## src/rtl/app_pkg.sv

```systemverilog
// Shared types for the APP channel sequencer: FSM state encoding and synchroniser depth.
package app_pkg;

  typedef enum logic [2:0] {
    IDLE   = 3'd0,
    HIGH   = 3'd1,
    LOW    = 3'd2,
    TOHOLD = 3'd3,
    FULL   = 3'd4
  } app_state_e;

  localparam int SYNC_STAGES = 2;

endpackage

```

## src/rtl/app_vp_pulse.sv

```systemverilog
// Retriggerable pulse stretcher: a 1-cycle trig yields a PULSE_CLKS-wide pulse,
// a retrigger while busy restarts the full width.
module app_vp_pulse #(
  parameter int PULSE_CLKS = 3
) (
  input  logic clk,
  input  logic rst_init,
  input  logic trig,
  output logic pulse
);

  localparam int PW = $clog2(PULSE_CLKS + 1);

  logic [PW-1:0] r_cnt;

  always_ff @(posedge clk) begin
    if (rst_init)            r_cnt <= '0;
    else if (trig)           r_cnt <= PW'(PULSE_CLKS);
    else if (r_cnt != '0)    r_cnt <= r_cnt - PW'(1);
  end

  assign pulse = (r_cnt != '0);

endmodule

```

## src/rtl/app_chan_seq.sv

```systemverilog
// APP channel event sequencer: synchronises vcomp, steps TOT events into ping/pong slots
// and fires per-event TAC pulses. Define APP_SEQ_WRAP_EN to wrap instead of holding FULL.
module app_chan_seq
  import app_pkg::*;
#(
  parameter int NSLOT      = 8,
  parameter int PULSE_CLKS = 3,
  parameter int TO_W       = 8,
  parameter int CNT_W      = $clog2(NSLOT + 1)
) (
  input  logic                 clk,
  input  logic                 rst_init,
  input  logic                 vcomp,
  input  logic [TO_W-1:0]      timeout_cfg,
  input  logic                 read_en,
  output logic [NSLOT/2-1:0]   sample,
  output logic [NSLOT/2-1:0]   sampleP,
  output logic [NSLOT-1:0]     VP_front,
  output logic [NSLOT-1:0]     VP_back,
  output logic [CNT_W-1:0]     count,
  output logic                 full,
  output logic                 timeout_evt,
  output logic                 overflow
);

  logic [SYNC_STAGES-1:0] r_sync;
  logic                   r_vc_d;
  app_state_e             r_state, w_state_nxt;
  logic [CNT_W-1:0]       r_k, w_k_nxt;
  logic [CNT_W-1:0]       r_count, w_count_nxt;
  logic [NSLOT-1:0]       r_slot, w_slot_nxt;
  logic [TO_W-1:0]        r_to, w_to_nxt;
  logic                   r_to_evt, w_to_evt_nxt;
  logic                   r_ovf, w_ovf_nxt;
  logic [NSLOT-1:0]       w_front_trig, w_back_trig;
  logic [NSLOT-1:0]       w_k_oh, w_p_oh;
  logic                   w_sync, w_rise, w_fall, w_to_hit, w_fall_go;

  assign w_sync   = r_sync[SYNC_STAGES-1];
  assign w_rise   = w_sync & ~r_vc_d;
  assign w_fall   = ~w_sync & r_vc_d;
  assign w_to_hit = (timeout_cfg != '0) && (r_to == timeout_cfg - TO_W'(1));

  // Current slot and the opposite-phase slot it releases; after a wrap slot 0 pairs with NSLOT-1.
  always_comb begin
    w_k_oh = '0;
    w_p_oh = '0;
    for (int i = 0; i < NSLOT; i++) begin
      w_k_oh[i] = (r_k == CNT_W'(i));
      w_p_oh[i] = ((r_k != '0) && (r_k == CNT_W'(i + 1))) ||
                  (r_ovf && (r_k == '0) && (i == NSLOT - 1));
    end
  end

  always_ff @(posedge clk) begin
    if (rst_init) begin
      r_sync   <= '0;
      r_vc_d   <= 1'b0;
      r_state  <= IDLE;
      r_k      <= '0;
      r_count  <= '0;
      r_slot   <= '0;
      r_to     <= '0;
      r_to_evt <= 1'b0;
      r_ovf    <= 1'b0;
    end else begin
      r_sync   <= {r_sync[SYNC_STAGES-2:0], vcomp};
      r_vc_d   <= w_sync;
      r_state  <= w_state_nxt;
      r_k      <= w_k_nxt;
      r_count  <= w_count_nxt;
      r_slot   <= w_slot_nxt;
      r_to     <= w_to_nxt;
      r_to_evt <= w_to_evt_nxt;
      r_ovf    <= w_ovf_nxt;
    end
  end

  always_comb begin
    w_state_nxt  = r_state;
    w_k_nxt      = r_k;
    w_count_nxt  = r_count;
    w_slot_nxt   = r_slot;
    w_to_nxt     = r_to;
    w_to_evt_nxt = 1'b0;
    w_ovf_nxt    = r_ovf;
    w_front_trig = '0;
    w_back_trig  = '0;
    w_fall_go    = 1'b0;

    if (read_en) begin
      w_k_nxt     = '0;
      w_count_nxt = '0;
      w_slot_nxt  = '0;
      w_to_nxt    = '0;
      w_ovf_nxt   = 1'b0;
      w_state_nxt = w_sync ? TOHOLD : IDLE;
    end else begin
      case (r_state)
        IDLE, LOW: begin
          if (w_rise && (r_k < CNT_W'(NSLOT))) begin
            w_slot_nxt   = r_slot | w_k_oh;
            w_front_trig = w_k_oh;
            w_count_nxt  = r_ovf ? CNT_W'(NSLOT) : r_k + CNT_W'(1);
            w_to_nxt     = '0;
            w_state_nxt  = HIGH;
          end
        end
        HIGH: begin
          if (w_fall) begin
            w_fall_go = 1'b1;
          end else if (w_to_hit) begin
            w_fall_go    = 1'b1;
            w_to_evt_nxt = 1'b1;
          end else begin
            w_to_nxt = r_to + TO_W'(1);
          end
        end
        TOHOLD: begin
          if (!w_sync) w_state_nxt = (r_k == CNT_W'(NSLOT)) ? FULL : LOW;
        end
        default: ;
      endcase

      // Real or forced fall closes event k.
      if (w_fall_go) begin
        w_back_trig = w_k_oh;
        w_slot_nxt  = r_slot & ~w_p_oh;
        if (r_k == CNT_W'(NSLOT - 1)) begin
`ifdef APP_SEQ_WRAP_EN
          w_k_nxt    = '0;
          w_slot_nxt = w_slot_nxt & ~NSLOT'(1);
          w_ovf_nxt  = 1'b1;
`else
          w_k_nxt    = CNT_W'(NSLOT);
`endif
        end else begin
          w_k_nxt = r_k + CNT_W'(1);
        end
        if (w_to_evt_nxt)                  w_state_nxt = TOHOLD;
        else if (w_k_nxt == CNT_W'(NSLOT)) w_state_nxt = FULL;
        else                               w_state_nxt = LOW;
      end
    end
  end

  for (genvar g = 0; g < NSLOT; g++) begin : g_vp
    app_vp_pulse #(.PULSE_CLKS(PULSE_CLKS)) u_front (
      .clk(clk), .rst_init(rst_init), .trig(w_front_trig[g]), .pulse(VP_front[g])
    );
    app_vp_pulse #(.PULSE_CLKS(PULSE_CLKS)) u_back (
      .clk(clk), .rst_init(rst_init), .trig(w_back_trig[g]), .pulse(VP_back[g])
    );
  end

  for (genvar g = 0; g < NSLOT / 2; g++) begin : g_slot
    assign sample[g]  = r_slot[2*g];
    assign sampleP[g] = r_slot[2*g+1];
  end

  assign count       = r_count;
  assign full        = (r_state == FULL);
  assign timeout_evt = r_to_evt;
`ifdef APP_SEQ_WRAP_EN
  assign overflow    = r_ovf;
`else
  assign overflow    = 1'b0;
`endif

endmodule

```

## config.mk

```make
export PLATFORM = ihp-sg13g2
export DESIGN_NAME = app_chan_seq
export DESIGN_NICKNAME = d
export VERILOG_FILES = /design/src/rtl/app_pkg.sv /design/src/rtl/app_vp_pulse.sv /design/src/rtl/app_chan_seq.sv
export SDC_FILE = /design/constraint.sdc
export NUM_CORES = 1
export LEC_CHECK = 0
export ABC_AREA = 0
export BUFFER_PORTS_ARGS = -buffer_cell sg13g2_buf_4
export CAP_MARGIN = 20
export CORE_MARGIN = 18
export CORE_UTILIZATION = 30
export DETAILED_ROUTE_END_ITERATION = 10
export PLACE_DENSITY = 0.48
export SETUP_SLACK_MARGIN = 0.2
export SLEW_MARGIN = 20
export SYNTH_ARGS = -nofsm -noshare
export SYNTH_HDL_FRONTEND = slang
export SYNTH_SLANG_ARGS = --single-unit
```

## constraint.sdc

```tcl
create_clock -name clk -period 3.1 [get_ports clk]
set_input_delay 0.31 -clock clk [delete_from_list [all_inputs] [get_ports clk]]
set_output_delay 0.31 -clock clk [all_outputs]
set_load 0.01 [all_outputs]
```

==> results.cfg, run 1 <==
[outcome]
run_status = finished, violations left
violations = fanout limit

[placement]
gp_congestion = 0.465
dp_hpwl_mm = 8.83
placed_area_um2 = 7070
port_buffers = 41
place_inst = 478

[cts]
cts_hold_buf = 0
ctsResizeCount = 0
cts_inserted_buffers = 17
cts.sinks = 63
cts_tree = done
cts_setup_buffers = 0
clk_pin_slew_ns = 0.03
cts.htree.levels = 4
root_buffer = buf_8
clk_latency_ns = 0.29
clock_path_buffers = 2

[synth]
syn_avg_cell_area_um2 = 15.8
synthXorXnorAreaFrac_pct = 1.18
synth_warnings = 1
synth_comb_area_leader = simple AND/OR/NAND/NOR gates
synthCells = 391
synth_top_cell_area_share_pct = 50.0
synth_top_area_cell = dfrbpq_1
synth.area.top_cells = dfrbpq_1, nor2_1, o21ai_1
yosysUniqueCellTypes = 36
syn_area_um2 = 6170
yosys.area_share.simple_pct = 25.9
ys_ff_latch = 63
seq_area_frac_synth_pct = 50.0
synthMuxAreaShare_pct = 3.53
synth_compound_area_share_pct = 12.9

[timing]
timing.final.hold_violations = 0
setup_tns_ns = 0
post-route-min-period_ns = 1.75
fanout_violations = 1
finClkSkew_ns = 0.00281
worst_pin_slew_ns = 0.757
grt_setup_unrepaired = false
slew_viol_final = 0
max_freq_ghz = 0.570
setup_viol = 0
min_period_over_period_pct = 56.6
slew_headroom_pct = 69.8

[power_and_ir_drop]
p_per_area_nw_per_um2 = 287
power.leakage_nw = 800
peakVddDrop_uv = 1890

[detailed_routing]
firstDrtPassIters = 4
drt-vias-per-instance = 5.53
drt-wirelength-per-cell_um = 23.2
vias = 2741
wl_mm = 11.5
ant_nets = 0
remaining_drc_errors = 0
drtIter0Drc = 130

[global_route]
grt_pass1_wl_mm = 18.6
grt_pass1_vias = 2919
grt.total_usage_pct = 5.21
grt_max_degree = 17
grt.overflow.total = 0
antenna_found_initial = 0

[floorplanning]
io_pins = 43
tap_cells = 0
fp.dieW_um = 179
die_h_um = 179
floorplan.rows = 37
dieArea_um2 = 32200
initial_core_util_pct = 30.8
coreArea_um2 = 20000

[setup_path]
end_kind = flip-flop
arrival_ns = 1.92
worstSetupPathType = input pin to flip-flop
crit_chain = buf_4 -> or4_1 -> or2_1 -> a221oi_1 -> nor4_2 -> o21ai_1 -> buf_1 -> buf_1 -> o21ai_1
cp.required_ns = 3.27
cp_slowest_cell = o21ai_1
cp_slowest_stage_delay_ns = 0.34
start_kind = input pin
critPathMaxFanout = 7

[cells_and_area]
nFillCells = 1285
final_cell_count_no_fill = 496
fin_nets = 509
area_growth_pct = 26.7
drive_above_1_share_pct = 12.9
final_area_um2 = 7820
register_area_um2 = 3090
finalCoreUtilization_pct = 39.1
n_antenna_cell = 0
multi_input_area_um2 = 2690

[job]
maxCapViolCount = 0

[worst_hold_path]
hp-class = input pin to flip-flop
==> cells in the final DEF (no fill, tap or decap), types with 5 or more instances in the layout <==
cell type,synthesis,routed
nor3_1,15,15
tiehi,1,63
nand3b_1,11,11
or2_1,19,19
buf_16,0,16
mux2_1,12,12
nor2_1,41,41
inv_1,16,17
and2_1,7,7
buf_1,31,20
a21oi_1,30,30
nand3_1,5,5
nor2b_1,17,17
nand2b_1,22,22
a22oi_1,14,14
o21ai_1,32,32
dfrbpq_1,63,63
buf_4,2,41
nand2_1,20,20
==> per-stage QoR <==
step                hold WS (ns)  setup WS (ns)  total power [mW]
floorplan                  0.246           1.56              1.16
global route               0.154           1.18              2.31
finish                     0.171           1.35              2.24
CTS                        0.155           1.33              2.26
global placement           0.249           1.11              1.18
detailed placement         0.253           1.03              1.18
==> registers in the layout, summed over array words and instances (netlist names) <==
| signal | flops |
|---|---|
| g_vp.u_front.r_cnt | 16 |
| r_slot | 8 |
| r_to | 8 |
| r_vc_d | 1 |
| count | 4 |
| r_sync | 2 |
| timeout_evt | 1 |
| g_vp.u_back.r_cnt | 16 |
| r_state | 3 |
| r_k | 4 |
==> cell families after synthesis <==
| family | Yosys count |
|---|---|
| xor gates and xnor gates | 5 |
| and+or+nand+nor | 175 |
| AOI/OAI and AO/OA | 82 |
| other | 2 |
| DFF | 63 |
| muxes | 12 |
| buffers and inverters | 52 |
==> cell usage after synthesis <==
library cell	n
a21oi_2	1
a21oi_1	30
xor2_1	1
or2_2	1
and4_2	1
nor3_1	15
a221oi_1	3
nor4_2	2
and4_1	1
inv_1	16
or3_2	1
a22oi_1	14
or2_1	19
or3_1	1
buf_8	1
and3_1	1
nand2_1	20
dfrbpq_1	63
a21o_1	2
buf_4	2
buf_2	2
tielo	1
mux2_1	12
nor2_1	41
nor2b_1	17
o21ai_1	32
buf_1	31
tiehi	1
nand3_1	5
nor4_1	4
and2_1	7
nand3b_1	11
or4_1	3
nand4_1	3
nand2b_1	22
xnor2_1	4
==> critical path: cells and delay by family <==
family	cells	cell delay [ns]
AOI/OAI and AO/OA	3	0.64
and+or+nand+nor	3	0.53
buffers and inverters	3	0.44
==> per-layer routing <==
metal | global-route usage (%) | wire, um | vias to the layer above
Metal5 | 0 | 0 | -
Metal4 | 0 | 115 | 0
Metal3 | 8.51 | 5190 | 23
Metal2 | 12.8 | 6180 | 1203
Metal1 | - | - | 1515
==> where the power goes <==
group / internal [mW] / switching (mW)
Clock: 0.771 / 0.293
Sequential: 1.11 / 0.00326
Combinational: 0.0257 / 0.0401
==> cell type report <==
cell class                      instances  share of cell area, %
Tie cell                               64                   5.94
Timing Repair Buffer                   61                   9.47
Clock inverter                          1                 0.0696
Clock buffer                           17                   9.58
Multi-Input combinational cell        274                   34.4
Sequential cell                        63                   39.5
Inverter                               16                   1.11
==> path summary, 6_finish.rpt <==
path	end	start	slack, ns	depth (start not counted)
hold reg to reg	r_sync[1]	r_sync[0]	0.26	1
setup / recovery	g_vp[7].u_back.r_cnt[0]	timeout_cfg[1]	1.35	9
hold / removal	r_sync[0]	vcomp	0.17	2
setup reg to reg	g_vp[7].u_back.r_cnt[0]	r_to[3]	1.36	8
(Power assumes the default switching activity.)
==> run 2, diff against run 1 <==
==> constraint.sdc (replaced) <==
create_clock -name clk -period 1.7 [get_ports clk]
set_input_delay 0.17 -clock clk [delete_from_list [all_inputs] [get_ports clk]]
set_output_delay 0.17 -clock clk [all_outputs]
set_load 0.01 [all_outputs]
==> results.cfg, run 2 (same netlist as run 1, synthesis figures left out) <==
[timing]
grt_setup_unrepaired = true
worst_pin_slew_ns = 0.460
slew_headroom_pct = 81.7
slew_viol_final = 0
setup_viol = 0
post-route-min-period_ns = 1.48
max_freq_ghz = 0.677
setup_tns_ns = 0
fanout_violations = 1
timing.final.hold_violations = 0
min_period_over_period_pct = 86.8
finClkSkew_ns = 0.00795

[cts]
cts.htree.levels = 4
cts_tree = done
clk_latency_ns = 0.29
clock_path_buffers = 2
root_buffer = buf_8
cts_hold_buf = 0
clk_pin_slew_ns = 0.03
cts.sinks = 63
cts_inserted_buffers = 17

[cells_and_area]
layout_commonest_cell = tiehi
drive_above_1_share_pct = 14.0
final_area_um2 = 8000
fin_nets = 527
final_cell_count_no_fill = 514
reg.largest.list = g_vp.u_back.r_cnt (16), g_vp.u_front.r_cnt (16)
area_growth_pct = 29.6
final_cell_mix = tiehi, dfrbpq_1, buf_4
n_antenna_cell = 0

[power_and_ir_drop]
comb_power_share_pct = 3.0
peakVddDrop_uv = 9720
seqPwrFrac_pct = 49.4
internal_power_mw = 3.47
p_per_area_nw_per_um2 = 512
p_sw_share_pct = 15.1
clkPwrFrac_pct = 47.5
power.leakage_nw = 792
power.switching_uw = 619

[placement]
place_inst = 487
port_buffers = 41
placed_area_um2 = 7140
gp_congestion = 0.460
dp_hpwl_mm = 8.96

[setup_path]
cp_slowest_cell = or4_1
crit_top_cell = mux2_1
end_kind = flip-flop
cp.required_ns = 1.88
crit_chain = xnor2_1 -> mux2_1 -> mux2_1 -> or4_1 -> a21oi_2 -> buf_1 -> mux2_1
start_kind = flip-flop
crit_buf_inv = 1
rr_startpoint = r_to[3]
cp_slowest_stage_delay_ns = 0.30
critPathMaxFanout = 6
cp_top_family = multiplexers
arrival_ns = 1.66
worstSetupPathType = flip-flop to flip-flop
cp-startpoint = r_to[3]

[global_route]
grt_max_degree = 17
grt.total_usage_pct = 5.27
grt.overflow.total = 0
grt_pass1_wl_mm = 18.8
grt_pass1_vias = 2957
antenna_found_initial = 0

[detailed_routing]
vias = 2816
firstDrtPassIters = 4
remaining_drc_errors = 0
drtIter0Drc = 97
ant_nets = 0
drt-wirelength-per-cell_um = 22.9
drt-vias-per-instance = 5.48
wl_mm = 11.8

[outcome]
violations = fanout limit
run_status = finished, violations left

[floorplanning]
dieArea_um2 = 32200
die_h_um = 179
floorplan.rows = 37
tap_cells = 0
io_pins = 43
coreArea_um2 = 20000
fp.dieW_um = 179
initial_core_util_pct = 30.8

[worst_hold_path]
hp-class = input pin to flip-flop
hp-start = vcomp

[job]
maxCapViolCount = 0
## run 2: cell types whose count changed in the layout (fill, tap and decap cells not counted)
cell,delta
buf_4,+3
buf_2,+3
dfrbpq_2,+1
buf_1,+11
dfrbpq_1,-1
buf_8,+1
## run 2: power groups by stage
stage | sequential, mW | combinational (mW) | clock, mW
after floorplan | 2.04 | 0.0774 | 0
after global placement | 2.04 | 0.121 | 0
after detailed placement | 2.04 | 0.121 | 0
after CTS | 2.02 | 0.122 | 1.99
after global routing | 2.02 | 0.141 | 2.07
final | 2.02 | 0.125 | 1.95
## run 2: layout make-up
class | instances | area (um2)
Fill cell | 1274 | 12000
Sequential cell | 63 | 3090
Multi-Input combinational cell | 274 | 2690
Timing Repair Buffer | 79 | 914
Clock buffer | 17 | 749
Tie cell | 64 | 464
Inverter | 16 | 87.1
Clock inverter | 1 | 5.44
## run 2: timing repair
action / 4_1_cts / 5_1_grt
setup buffers: 0 / 9
gates resized for setup: 1 / 5
pin swaps: 1 / 6
setup endpoints to repair: 10 / 25
## run 2: final timing paths
kind                to  slack [ns]  depth (start not counted)
max             r_k[0]        0.22                          7
min          r_sync[0]        0.02                          2
max reg2reg     r_k[0]        0.22                          7
min reg2reg  r_sync[1]        0.26                          1
## run 2: layer usage
layer   wire, um  GRT usage, %  vias to the layer above
Metal5         0             0                        -
Metal4       173             0                        0
Metal3      5440          8.79                       32
Metal2      6150          12.7                     1228
Metal1         -             -                     1556
## run 2: per-stage QoR
stage / hold slack (ns) / power, mW / utilization [%] / worst slack [ns]
2_1_floorplan: 0.246 / 2.12 / - / 0.300
3_3_place_gp: 0.248 / 2.16 / 35.7 / 0.103
3_5_place_dp: 0.249 / 2.16 / 35.7 / 0.0429
4_1_cts: 0.00751 / 4.14 / 39.5 / 0.202
5_1_grt: 0.0103 / 4.23 / 40.0 / 0.153
6_report: 0.0244 / 4.10 / 40.0 / 0.224
==> run 3, diff against run 2 <==
--- a/config.mk
+++ b/config.mk
@@ -9,9 +9,10 @@
 export BUFFER_PORTS_ARGS = -buffer_cell sg13g2_buf_4
 export CAP_MARGIN = 20
 export CORE_MARGIN = 18
-export CORE_UTILIZATION = 30
+export CORE_UTILIZATION = 35
 export DETAILED_ROUTE_END_ITERATION = 10
-export PLACE_DENSITY = 0.48
+export GPL_TIMING_DRIVEN = 1
+export PLACE_DENSITY = 0.54
 export SETUP_SLACK_MARGIN = 0.2
 export SLEW_MARGIN = 20
 export SYNTH_ARGS = -nofsm -noshare
==> results.cfg, run 3 (same netlist as run 1, synthesis figures left out) <==
[outcome]
run_status = finished, violations left
violations = fanout limit

[setup_path]
cp_slowest_cell = dfrbpq_1
cp_top_family = simple AND/OR/NAND/NOR gates
crit_buf_inv = 3
end_kind = flip-flop
start_kind = flip-flop
critPathMaxFanout = 5
crit_top_cell = buf_2
crit_chain = xnor2_1 -> and4_2 -> a221oi_1 -> nor4_2 -> buf_2 -> buf_1 -> buf_2 -> o21ai_1 -> mux2_1
cp.required_ns = 1.91
worstSetupPathType = flip-flop to flip-flop
arrival_ns = 1.64
cp_slowest_stage_delay_ns = 0.22

[cells_and_area]
n_antenna_cell = 0
drive_above_1_share_pct = 14.1
area_growth_pct = 24.1
layout_commonest_cell = tiehi
fin_nets = 530
register_area_um2 = 3090
nFillCells = 1038
reg.largest.list = g_vp.u_back.r_cnt (16), g_vp.u_front.r_cnt (16)
final_cell_mix = tiehi, dfrbpq_1, buf_4
final_area_um2 = 7660
multi_input_area_um2 = 2690

[power_and_ir_drop]
p_per_area_nw_per_um2 = 427
power.total_mw = 3.27
p_sw_share_pct = 15.1
power.leakage_nw = 623
peakVddDrop_uv = 13000
clkPwrFrac_pct = 34.3
comb_power_share_pct = 3.9
seqPwrFrac_pct = 61.8
internal_power_mw = 2.78
power.switching_uw = 493

[timing]
min_period_over_period_pct = 83.9
fanout_violations = 1
timing.final.hold_violations = 0
post-route-min-period_ns = 1.43
max_freq_ghz = 0.701
slew_headroom_pct = 82.1
setup_tns_ns = 0
slew_viol_final = 0
finClkSkew_ns = 0.00399
grt_setup_unrepaired = true
worst_pin_slew_ns = 0.448
setup_viol = 0

[cts]
clk_latency_ns = 0.33
cts_inserted_buffers = 17
clock_path_buffers = 2
cts_tree = done
clk_pin_slew_ns = 0.03
cts.sinks = 63
cts.htree.levels = 4
root_buffer = buf_4

[placement]
dp_hpwl_mm = 8.71
gp_congestion = 0.462
placed_area_um2 = 7140
port_buffers = 41

[job]
maxCapViolCount = 0

[global_route]
antenna_found_initial = 0
grt.total_usage_pct = 5.74
grt_pass1_vias = 3006
grt.overflow.total = 0
grt_max_degree = 17
grt_pass1_wl_mm = 18.6

[floorplanning]
dieArea_um2 = 28500
coreArea_um2 = 17000
die_h_um = 169
tap_cells = 0
fp.dieW_um = 169
io_pins = 43
floorplan.rows = 34
initial_core_util_pct = 36.2

[detailed_routing]
vias = 2834
wl_mm = 11.3
remaining_drc_errors = 0
ant_nets = 0
drt-vias-per-instance = 5.48
drt-wirelength-per-cell_um = 21.8
drtIter0Drc = 145
firstDrtPassIters = 4

[worst_hold_path]
hp-class = input pin to flip-flop
-- run 3: worst min-delay path, stage by stage --
cell and delay (ns):
buf_4 0.08, inv_1 0.03, a21oi_1 0.07, nor3_1 0.04
-- run 3: layer usage --
layer / up-vias / GRT usage (%) / wire length (um)
Metal4: 0 / 0.0960 / 139
Metal3: 26 / 9.23 / 5000
Metal2: 1247 / 14.2 / 6140
Metal1: 1561 / - / -
Metal5: - / 0 / 0
-- run 3: cell type report --
type	instances	share of cell area, %
timing repair buffer	82	12.2
clock buffer	17	5.12
tie	64	6.06
inverter	16	1.14
multi-input combinational	274	35.1
clock inverter	1	0.0711
sequential	63	40.3
-- run 3: power groups by stage --
stage	sequential (mW)	combinational, mW	clock, mW
after global routing	2.02	0.143	1.22
after CTS	2.02	0.124	1.16
after global placement	2.04	0.118	0
after detailed placement	2.04	0.120	0
final	2.02	0.127	1.12
after floorplan	2.04	0.0774	0
-- run 3: final timing paths --
kind         slack [ns]         end  depth (start not counted)      start
max reg2reg        0.27      r_k[3]                          9    r_to[5]
max                0.27      r_k[3]                          9    r_to[5]
min                0.10  r_state[0]                          4    read_en
min reg2reg        0.26   r_sync[1]                          1  r_sync[0]
-- run 3: per-stage QoR --
stage / std cells / hold slack [ns] / setup slack [ns] / util, %
5_1_grt: 517 / 0.0852 / 0.172 / 45.0
2_1_floorplan: 453 / 0.246 / 0.300 / -
3_3_place_gp: 487 / 0.256 / 0.0951 / 41.9
6_report: 517 / 0.102 / 0.273 / 45.0
4_1_cts: 512 / 0.0841 / 0.215 / 44.7
3_5_place_dp: 487 / 0.257 / 0.00603 / 41.9
-- run 3: repair_timing --
action	in CTS	in global routing
setup buffers	5	5
hold buffers	2	0
gates resized for setup	2	2
endpoints found under the setup margin	26	30
pin swaps	2	7
hold endpoints to repair	2	0
